### src/rtl/dmi_pkg.sv
// Shared DMI types: op/resp encodings, DTM FSM states, bus payload structs,
// default widths and small decode helpers.
package dmi_pkg;

    localparam int unsigned ABITS_DEF = 7;
    localparam int unsigned DBITS_DEF = 32;
    localparam int unsigned OP_W      = 2;

    typedef enum logic [1:0] {
        DMI_NOP   = 2'd0,
        DMI_READ  = 2'd1,
        DMI_WRITE = 2'd2,
        DMI_RSVD  = 2'd3
    } dmi_op_e;

    typedef enum logic [1:0] {
        DMI_OK   = 2'd0,
        DMI_FAIL = 2'd2,
        DMI_BUSY = 2'd3
    } dmi_resp_e;

    typedef enum logic [1:0] {
        ST_IDLE = 2'd0,
        ST_REQ  = 2'd1,
        ST_RSP  = 2'd2
    } dtm_state_e;

    typedef struct packed {
        logic [ABITS_DEF-1:0] addr;
        logic [DBITS_DEF-1:0] data;
        dmi_op_e              op;
    } dmi_req_t;

    typedef struct packed {
        logic [DBITS_DEF-1:0] data;
        dmi_resp_e            resp;
    } dmi_rsp_t;

    // Response code as stored in sticky status: the undefined code 1 reads back as failed.
    function automatic logic [1:0] resp_to_sticky(input logic [1:0] resp);
        return (resp == 2'd1) ? 2'(DMI_FAIL) : resp;
    endfunction

    // Only read and write produce a DMI request; nop and reserved do nothing.
    function automatic logic is_access_op(input logic [1:0] op);
        return (op == 2'(DMI_READ)) || (op == 2'(DMI_WRITE));
    endfunction

endpackage

### src/rtl/dtm_dmi_access_ctrl_if.sv
// DMI request/response channel between the DTM controller (master) and the
// DMI access chain (slave). Both channels use valid/ready.
//   req_valid/req_ready, req_addr, req_data, req_op : request channel
//   rsp_valid/rsp_ready, rsp_data, rsp_resp         : response channel
interface dtm_dmi_access_ctrl_if #(
    parameter int unsigned ABITS = 7,
    parameter int unsigned DBITS = 32
) ();
    logic             req_valid;
    logic             req_ready;
    logic [ABITS-1:0] req_addr;
    logic [DBITS-1:0] req_data;
    logic [1:0]       req_op;
    logic             rsp_valid;
    logic             rsp_ready;
    logic [DBITS-1:0] rsp_data;
    logic [1:0]       rsp_resp;

    modport master (
        output req_valid, req_addr, req_data, req_op, rsp_ready,
        input  req_ready, rsp_valid, rsp_data, rsp_resp
    );

    modport slave (
        input  req_valid, req_addr, req_data, req_op, rsp_ready,
        output req_ready, rsp_valid, rsp_data, rsp_resp
    );
endinterface

### src/rtl/dtm_dmi_access_ctrl_sticky.sv
// Sticky DMI status and Capture-DR op generation.
//   i_busy          : controller is in REQ or RSP
//   i_upd_valid     : Update-DR pulse (busy violation when i_busy)
//   i_cap_valid     : Capture-DR pulse (busy violation when i_busy)
//   i_dmireset      : clear sticky
//   i_dmihardreset  : clear sticky
//   i_rsp_fire      : accepted, non-discarded DMI response
//   i_rsp_resp      : response code of that response
//   o_cap_op        : status presented on Capture-DR
module dmi_sticky_status
    import dmi_pkg::*;
(
    input  logic       clock,
    input  logic       reset,
    input  logic       i_busy,
    input  logic       i_upd_valid,
    input  logic       i_cap_valid,
    input  logic       i_dmireset,
    input  logic       i_dmihardreset,
    input  logic       i_rsp_fire,
    input  logic [1:0] i_rsp_resp,
    output logic [1:0] o_cap_op
);
    logic [1:0] r_sticky;
    logic       w_busy_evt;
    logic       w_clear;

    assign w_busy_evt = i_busy & (i_upd_valid | i_cap_valid);
    assign w_clear    = i_dmireset | i_dmihardreset;

    // A busy violation beats a same-cycle clear; a response only records into a clean status.
    always_ff @(posedge clock) begin
        if (reset) begin
            r_sticky <= 2'(DMI_OK);
        end else if (w_busy_evt && ((r_sticky == 2'(DMI_OK)) || w_clear)) begin
            r_sticky <= 2'(DMI_BUSY);
        end else if (w_clear) begin
            r_sticky <= 2'(DMI_OK);
        end else if (i_rsp_fire && (r_sticky == 2'(DMI_OK)) && (i_rsp_resp != 2'(DMI_OK))) begin
            r_sticky <= resp_to_sticky(i_rsp_resp);
        end
    end

    // Reading while an access is in flight reports busy even before it goes sticky.
    assign o_cap_op = (r_sticky != 2'(DMI_OK)) ? r_sticky
                    : (i_busy ? 2'(DMI_BUSY) : 2'(DMI_OK));
endmodule

### src/rtl/dtm_dmi_access_ctrl.sv
// JTAG DTM controller for the DMI access register: issues one DMI request per
// accepted Update-DR and collects the response for the next Capture-DR.
//   clock, reset             : clock and synchronous active-high reset
//   upd_valid/addr/data/op   : Update-DR of the DMI register
//   cap_valid                : Capture-DR of the DMI register
//   cap_addr/data/op         : value presented on Capture-DR
//   dmireset, dmihardreset   : dtmcs reset pulses
//   busy                     : an access is in flight
//   dmi                      : DMI request/response channel (master side)
module dtm_dmi_access_ctrl
    import dmi_pkg::*;
#(
    parameter int unsigned ABITS = ABITS_DEF,
    parameter int unsigned DBITS = DBITS_DEF,
    parameter int unsigned OP_W  = 2
) (
    input  logic                   clock,
    input  logic                   reset,
    input  logic                   upd_valid,
    input  logic [ABITS-1:0]       upd_addr,
    input  logic [DBITS-1:0]       upd_data,
    input  logic [OP_W-1:0]        upd_op,
    input  logic                   cap_valid,
    output logic [ABITS-1:0]       cap_addr,
    output logic [DBITS-1:0]       cap_data,
    output logic [OP_W-1:0]        cap_op,
    input  logic                   dmireset,
    input  logic                   dmihardreset,
    output logic                   busy,
    dtm_dmi_access_ctrl_if.master  dmi
);
    dtm_state_e       r_state;
    logic             r_abort;
    logic             r_req_valid;
    logic             r_rsp_ready;
    logic [ABITS-1:0] r_req_addr;
    logic [DBITS-1:0] r_req_data;
    logic [1:0]       r_req_op;
    logic [ABITS-1:0] r_cap_addr;
    logic [DBITS-1:0] r_cap_data;
    logic [1:0]       w_cap_op;
    logic             w_busy;
    logic             w_rsp_hs;
    logic             w_discard;
    logic             w_accept;

    assign w_busy    = (r_state != ST_IDLE);
    assign w_rsp_hs  = (r_state == ST_RSP) & dmi.rsp_valid & r_rsp_ready;
    // A hardreset landing on the response cycle itself also abandons that response.
    assign w_discard = r_abort | dmihardreset;
    assign w_accept  = upd_valid & (w_cap_op == 2'(DMI_OK)) & is_access_op(2'(upd_op));

    // Request/response sequencing; all channel outputs are registered.
    always_ff @(posedge clock) begin
        if (reset) begin
            r_state     <= ST_IDLE;
            r_abort     <= 1'b0;
            r_req_valid <= 1'b0;
            r_rsp_ready <= 1'b0;
            r_req_addr  <= '0;
            r_req_data  <= '0;
            r_req_op    <= 2'(DMI_NOP);
            r_cap_addr  <= '0;
            r_cap_data  <= '0;
        end else begin
            case (r_state)
                ST_IDLE: begin
                    // In IDLE cap_op equals the sticky value, so it gates acceptance.
                    if (w_accept) begin
                        r_req_addr  <= upd_addr;
                        r_req_data  <= upd_data;
                        r_req_op    <= 2'(upd_op);
                        r_cap_addr  <= upd_addr;
                        r_req_valid <= 1'b1;
                        r_state     <= ST_REQ;
                    end
                end
                ST_REQ: begin
                    if (dmihardreset) begin
                        r_abort <= 1'b1;
                    end
                    if (r_req_valid && dmi.req_ready) begin
                        r_req_valid <= 1'b0;
                        r_rsp_ready <= 1'b1;
                        r_state     <= ST_RSP;
                    end
                end
                ST_RSP: begin
                    if (w_rsp_hs) begin
                        r_rsp_ready <= 1'b0;
                        r_abort     <= 1'b0;
                        r_state     <= ST_IDLE;
                        if (!w_discard) begin
                            r_cap_data <= dmi.rsp_data;
                        end
                    end else if (dmihardreset) begin
                        r_abort <= 1'b1;
                    end
                end
                default: begin
                    r_state <= ST_IDLE;
                end
            endcase
        end
    end

    dmi_sticky_status u_sticky (
        .clock          (clock),
        .reset          (reset),
        .i_busy         (w_busy),
        .i_upd_valid    (upd_valid),
        .i_cap_valid    (cap_valid),
        .i_dmireset     (dmireset),
        .i_dmihardreset (dmihardreset),
        .i_rsp_fire     (w_rsp_hs & ~w_discard),
        .i_rsp_resp     (dmi.rsp_resp),
        .o_cap_op       (w_cap_op)
    );

    assign dmi.req_valid = r_req_valid;
    assign dmi.req_addr  = r_req_addr;
    assign dmi.req_data  = r_req_data;
    assign dmi.req_op    = r_req_op;
    assign dmi.rsp_ready = r_rsp_ready;
    assign cap_addr      = r_cap_addr;
    assign cap_data      = r_cap_data;
    assign cap_op        = OP_W'(w_cap_op);
    assign busy          = w_busy;
endmodule
### src/flat_wrapper.sv
// flat-port wrapper written by rule: the top's interface ports become plain ports
module dtm_dmi_access_ctrl_flat import dmi_pkg::*;
#(
    parameter int unsigned ABITS = ABITS_DEF,
    parameter int unsigned DBITS = DBITS_DEF,
    parameter int unsigned OP_W  = 2
)
  (clock, reset, upd_valid, upd_addr, upd_data, upd_op, cap_valid, cap_addr, cap_data, cap_op, dmireset, dmihardreset, busy, dmi_req_valid, dmi_req_addr, dmi_req_data, dmi_req_op, dmi_rsp_ready, dmi_req_ready, dmi_rsp_valid, dmi_rsp_data, dmi_rsp_resp);
  dtm_dmi_access_ctrl_if #(.ABITS(ABITS), .DBITS(DBITS)) dmi_i ();
  input  logic clock;
  input  logic reset;
  input  logic upd_valid;
  input  logic [ABITS-1:0] upd_addr;
  input  logic [DBITS-1:0] upd_data;
  input  logic [OP_W-1:0] upd_op;
  input  logic cap_valid;
  output logic [ABITS-1:0] cap_addr;
  output logic [DBITS-1:0] cap_data;
  output logic [OP_W-1:0] cap_op;
  input  logic dmireset;
  input  logic dmihardreset;
  output logic busy;
  output wire logic [$bits(dmi_i.req_valid)-1:0] dmi_req_valid;
  output wire logic [$bits(dmi_i.req_addr)-1:0] dmi_req_addr;
  output wire logic [$bits(dmi_i.req_data)-1:0] dmi_req_data;
  output wire logic [$bits(dmi_i.req_op)-1:0] dmi_req_op;
  output wire logic [$bits(dmi_i.rsp_ready)-1:0] dmi_rsp_ready;
  input wire logic [$bits(dmi_i.req_ready)-1:0] dmi_req_ready;
  input wire logic [$bits(dmi_i.rsp_valid)-1:0] dmi_rsp_valid;
  input wire logic [$bits(dmi_i.rsp_data)-1:0] dmi_rsp_data;
  input wire logic [$bits(dmi_i.rsp_resp)-1:0] dmi_rsp_resp;
  assign dmi_req_valid = dmi_i.req_valid;
  assign dmi_req_addr = dmi_i.req_addr;
  assign dmi_req_data = dmi_i.req_data;
  assign dmi_req_op = dmi_i.req_op;
  assign dmi_rsp_ready = dmi_i.rsp_ready;
  assign dmi_i.req_ready = dmi_req_ready;
  assign dmi_i.rsp_valid = dmi_rsp_valid;
  assign dmi_i.rsp_data = dmi_rsp_data;
  assign dmi_i.rsp_resp = dmi_rsp_resp;
  dtm_dmi_access_ctrl #(.ABITS(ABITS), .DBITS(DBITS), .OP_W(OP_W)) u_core (.clock(clock), .reset(reset), .upd_valid(upd_valid), .upd_addr(upd_addr), .upd_data(upd_data), .upd_op(upd_op), .cap_valid(cap_valid), .cap_addr(cap_addr), .cap_data(cap_data), .cap_op(cap_op), .dmireset(dmireset), .dmihardreset(dmihardreset), .busy(busy), .dmi(dmi_i));
endmodule
### config.mk
export PLATFORM = asap7
export DESIGN_NAME = dtm_dmi_access_ctrl_flat
export DESIGN_NICKNAME = d
export VERILOG_FILES = /design/src/rtl/dmi_pkg.sv /design/src/rtl/dtm_dmi_access_ctrl_if.sv /design/src/rtl/dtm_dmi_access_ctrl_sticky.sv /design/src/rtl/dtm_dmi_access_ctrl.sv /design/src/flat_wrapper.sv
export SDC_FILE = /design/constraint.sdc
export NUM_CORES = 1
export LEC_CHECK = 0
export BUFFER_PORTS_ARGS = -buffer_cell BUFx2_ASAP7_75t_R
export CAP_MARGIN = 30
export CORE_UTILIZATION = 44
export CORNER = BC
export DETAILED_ROUTE_END_ITERATION = 10
export PLACE_DENSITY = 0.75
export SYNTH_ARGS = -nofsm -noshare
export SYNTH_HDL_FRONTEND = slang
export SYNTH_SLANG_ARGS = --single-unit
### constraint.sdc
# times in ps, capacitances in fF
create_clock -name clock -period 170 [get_ports clock]
set_clock_uncertainty 5 [all_clocks]
set_input_delay 17 -clock clock [delete_from_list [all_inputs] [get_ports clock]]
set_output_delay 17 -clock clock [all_outputs]
set_load 3 [all_outputs]
# Yosys cells after proc, flatten, opt, wreduce, memory -nomap -nowiden
# Index checks and enable logic that the tools add are counted.
[word_totals]
reg_bits = 80
in_bits = 83
output_inout_bits = 85
[op_classes]
n_eq_ne = 8
n_mux = 19
bitwise_logic = 10
n_reduce_logical = 20
[op_table]
columns = ["cell", "n"]
rows = [
  ["2-bit two-way mux", 9],
  ["3-bit AND reduction", 4],
  ["2-bit nonzero test", 5],
  ["1-bit AND", 6],
  ["2-bit by 1-bit equality test with 1-bit output (second input constant)", 3],
  ["2-bit logical NOT", 3],
  ["1-bit two-way mux", 6],
  ["2-bit by 1-bit inequality test with 1-bit output (second input constant)", 3],
  ["1-bit one-hot mux with 2 select lines", 3],
  ["2-bit one-hot mux with 3 select lines", 1],
  ["2-bit equality test (second input constant)", 2],
  ["1-bit logical AND", 4],
  ["1-bit bitwise OR", 3],
  ["3-bit nonzero test", 1],
  ["1-bit logical OR", 2],
  ["2-bit AND reduction", 1],
  ["1-bit inverter", 1],
]

# Logic depth before layout (Yosys ltp)
[logic_depth]
depth_word = 9
mapped_depth = 7
depth_no_buf = 4

# Modules after synthesis
# A second synthesis with hierarchy kept.
[unflattened]
hier_cells = 380
area_unflattened_um2 = 48.551
[by_module_without_submodules]
columns = ["mod", "n_inst", "cells_each", "area_each_um2", "seq_area_each_um2"]
rows = [
  ["dtm_dmi_access_ctrl", 1, 364, 46.583, 22.745],
  ["dmi_sticky_status", 1, 16, 1.968, 0.583],
]

# Least setup slack after synthesis
# OpenSTA, ideal clock, no wires.
[synth_path]
path_type = "reg-to-reg"
from = "reg u_core.r_state[1]"
to = "reg u_core.r_cap_data[14], in the netlist u_core.cap_data[14]"
setup_ps = 15.2
arrival_ps = 165.2
t_required_ps = 149.8
slack_ps = -15.4
path_stages_with_launch = 8
path_buffers = 3
synth_period_minus_slack_ps = 185.4
cell_sequence = "DFFHQNx1 -> BUFx4f -> OR2x2 -> OR4x1 -> BUFx6f -> BUFx6f -> NAND2x1 -> OA211x2"
[synth_via]
elab_chain_cells = 4
[synth_rtl]
columns = ["item", "line", "rtl"]
rows = [
  ["from (decl)", "dtm_dmi_access_ctrl.sv:32", "dtm_state_e r_state;"],
  ["from (signal assigned)", "dtm_dmi_access_ctrl.sv:56", "r_state <= ST_IDLE;"],
  ["from (signal assigned)", "dtm_dmi_access_ctrl.sv:75", "r_state <= ST_REQ;"],
  ["from (signal assigned)", "dtm_dmi_access_ctrl.sv:85", "r_state <= ST_RSP;"],
  ["2-bit equality test *", "dtm_dmi_access_ctrl.sv:48, dtm_dmi_access_ctrl.sv:66", ""],
  ["1-bit AND (2 in series)", "dtm_dmi_access_ctrl.sv:48", "assign w_rsp_hs = (r_state == ST_RSP) & dmi.rsp_valid & r_rsp_ready;"],
  ["3-bit AND reduction (no line) *", "n/a", ""],
  ["to (signal assigned)", "dtm_dmi_access_ctrl.sv:94", "r_cap_data <= dmi.rsp_data;"],
  ["to (decl)", "dtm_dmi_access_ctrl.sv:40", "logic [DBITS-1:0] r_cap_data;"],
]
# Every way passes the cells marked *; elsewhere a longest branch is shown, timed or not.
# A chain may end at the register's enable or synchronous reset.

# Worst setup path after layout
[layout_path]
from = "reg u_core.r_state[0]"
to = "reg u_core.r_cap_data[22], in the netlist u_core.cap_data[22]"
# The elaborated chain is that of the path after synthesis.

==> flow_summary.toml <==
[outcome]
outcome = "finished, violations left"
failed_checks = "setup timing"

[die]
start_util = 0.4548
coreArea_sq_um = 108.0
pin_count = 168
chipWidth_um = 12.57
die_h_um = 12.57
die_area_sq_um = 157.9
rows = 38

[cts]
path_clk_slew_ps = 27
clkLatencyLatePin_ps = 46
cts_root_buf = "BUFx2"
cts_htree_levels = 3
cts_max_path_buffers = 2
cts.sinks = 80
cts_buffers = 9
cts_tree = "built"

[worst_setup_path]
cp-end-kind = "register"
crit_buf_inv = 2
worstPathMaxFanout = 28
max_stage_delay_ps = 44
reg2reg_slack_ps = -17
crit_top_cell = "NAND2x1"
cp.arrival_ps = 220
crit_slowest_cell = "OR4x2"
crit_chain = "BUFx3 -> NAND2x1 -> OR4x2 -> BUFx12f -> NAND2x1 -> OA211x2"
critPathLaunchType = "register"
crit_family = "simple AND/OR/NAND/NOR gates"
crit_required_ps = 203
path_class = "register to register"

[sta]
fin_crit_ps = 186.8
setup_ws_ps = -16.83
final-hold-violation-count = 0
whs_ps = 3.509
maxSlewViolCount = 0
max_slew_margin = 0.7689
rsz0062_at_grt = "true"
setup_viol = 80
max_clock_freq_ghz = 5.353
post-route-period-util = 1.099
worst_pin_slew_ps = 73.94

[finish]
final_nets = 806
diodes = 0
n_fill_cell = 500
multi_input_area_sq_um = 19.79
syn_to_final_growth_pct = 60.62
drive_gt1_frac = 0.6446
ff_latch_area_sq_um = 23.33
final_util = 0.7305

[detailed_routing]
remaining_drc_errors = 0
wl_per_cell_um = 1.754
ant_nets = 0
postRouteWirelength_um = 1407
dr.pass1.iters = 3
avgViaCountPerCell = 6.102
dr_total_vias = 4894
drtIter0Drc = 76

[job]
cap_violations = 0

[synth]
synthesis.nets = 471
synth_comb_area_leader = "compound AO/OA/AOI/OAI gates"
synth.distinct_cells = 25
yosys.area_share.simple = 0.1024
synth_top_area_frac = 0.4748
synth.largest_area_cell = "DFFHQNx1"
synth-compound-area-share = 0.2849
synthTopCellsByArea = "DFFHQNx1, OA211x2, AO21x1, INVx1, NAND2x1"
syn-mean-instance-area_sq_um = 0.1266
synthCells = 388
netlist_area_sq_um = 49.14
yosys_warnings = 1
synth_xor_area_frac = 0.003264
synth-seq-area-share = 0.4748
synth_seq_cells = 80
synth_fa_ha_area_frac = 0

[pwr]
power_leakage_uw = 0.05189
power_uw = 1820
irDropWorstVdd_mv = 11.84
power_density_nw_per_um2 = 23060

[grt]
grt-ovfl-total = 0
grt_pass1_wl_um = 2087
grt_max_degree = 42
grt_use_total = 0.09912
grt_pass1_vias = 4740

[placed_design]
numPortBuffers = 167
gp_congestion = 0.5328
place_ws_ps = 0.7696
place_hpwl_um = 868.6

[hold_path]
min_path_type = "input port to register"
-- per-stage QoR --
| step | instances | instance area [sq um] | setup TNS (ps) |
|---|---|---|---|
| finish | 802 | 78.92 | -781.5 |
| global route | 802 | 78.92 | -1148 |
| global placement | 614 | 62.69 | 0 |
| detailed placement | 614 | 62.69 | 0 |
| CTS | 758 | 73.76 | -156.3 |
| floorplan | 388 | 49.28 | -223.4 |
-- tightest hold or removal path, delay by kind of cell --
| family | cells | cell delay [ps] |
|---|---|---|
| buffers and inverters | 2 | 26 |
| AO/OA/AOI/OAI | 1 | 18 |
| AND/OR/NAND/NOR | 1 | 7 |
-- sequential cells by signal, indices dropped and copies added, names as in the netlist --
signal,count
u_core.cap_data,32
u_core.dmi.req_data,32
u_core.dmi.req_addr,7
u_core.dmi.req_op,2
u_core.r_state,2
u_core.u_sticky.r_sticky,2
u_core.dmi.req_valid,1
u_core.dmi.rsp_ready,1
u_core.r_abort,1
-- cell type report --
cell class | instances | share of cell area
Timing Repair Buffer | 361 | 0.3636
Sequential cell | 80 | 0.2956
Multi-Input combinational cell | 187 | 0.2507
Inverter | 84 | 0.04655
Tap cell | 76 | 0.02808
Clock buffer | 14 | 0.01552
-- layout by cell type, fill, tap and decap left out, drive strengths merged, types with 2 or more instances in the layout --
cell type | Yosys | routed
OR2 | 2 | 2
OR3 | 3 | 3
OA211 | 74 | 74
BUF | 37 | 375
AND2 | 2 | 2
AND3 | 3 | 3
INV | 84 | 84
NAND2 | 38 | 38
AO21 | 50 | 50
DFFHQN | 80 | 80
OA21 | 2 | 2
NOR2 | 2 | 2
AOI21 | 2 | 2
-- cell usage after synthesis --
library cell	count
AND2x2	2
AND3x1	3
AND4x1	1
AND5x2	1
AO21x1	50
AO32x1	1
AOI211x1	1
AOI21x1	2
BUFx2	30
BUFx3	4
BUFx4f	1
BUFx6f	2
DFFHQNx1	80
INVx1	84
NAND2x1	38
NOR2x1	2
NOR3x1	1
OA211x2	74
OA21x2	2
OAI21x1	1
OAI22x1	1
OR2x2	2
OR3x1	3
OR4x1	1
XOR2x2	1
-- worst paths after layout --
path / start / to / cells past startpoint
worst max-delay path: u_core.r_state[0] / u_core.cap_data[22] / 6
worst min-delay path: upd_op[0] / u_core.dmi.req_op[1] / 4
worst max register to register: u_core.r_state[0] / u_core.cap_data[22] / 6
worst min register to register: u_core.dmi.req_valid / u_core.dmi.req_valid / 1
-- timing repair --
| item | 4_1_cts | 5_1_grt |
|---|---|---|
| resized for setup | 9 | 39 |
| hold buffers | 127 | 30 |
| setup endpoints to repair | 3 | 78 |
| setup buffers | 4 | 5 |
| gates cloned | 0 | 9 |
| pin swaps | 7 | 18 |
| endpoints found under the hold margin | 78 | 16 |
-- cells by family (layout without fill, tap and decap cells) --
| logic type | Yosys count | after routing |
|---|---|---|
| compound gates | 132 | 132 |
| buf+inv | 121 | 459 |
| flops | 80 | 80 |
| simple gates | 54 | 54 |
| xor+xnor | 1 | 1 |
-- metal layers --
layer	part of all wire	wire, um	track usage	vias up
M1	-	-	-	1938
M2	0.33	469	0.1896	2488
M3	0.50	704	0.2049	350
M4	0.087	123	0.02860	118
M5	0.078	110	0.06158	0
M6	0	0	0	0
M7	0	0	0	-
-- power breakdown --
group,switching (uW),internal (uW)
clock,234,147
sequential,17.5,791
combinational,279,353
total,530,1290
(Power assumes the default switching activity.)
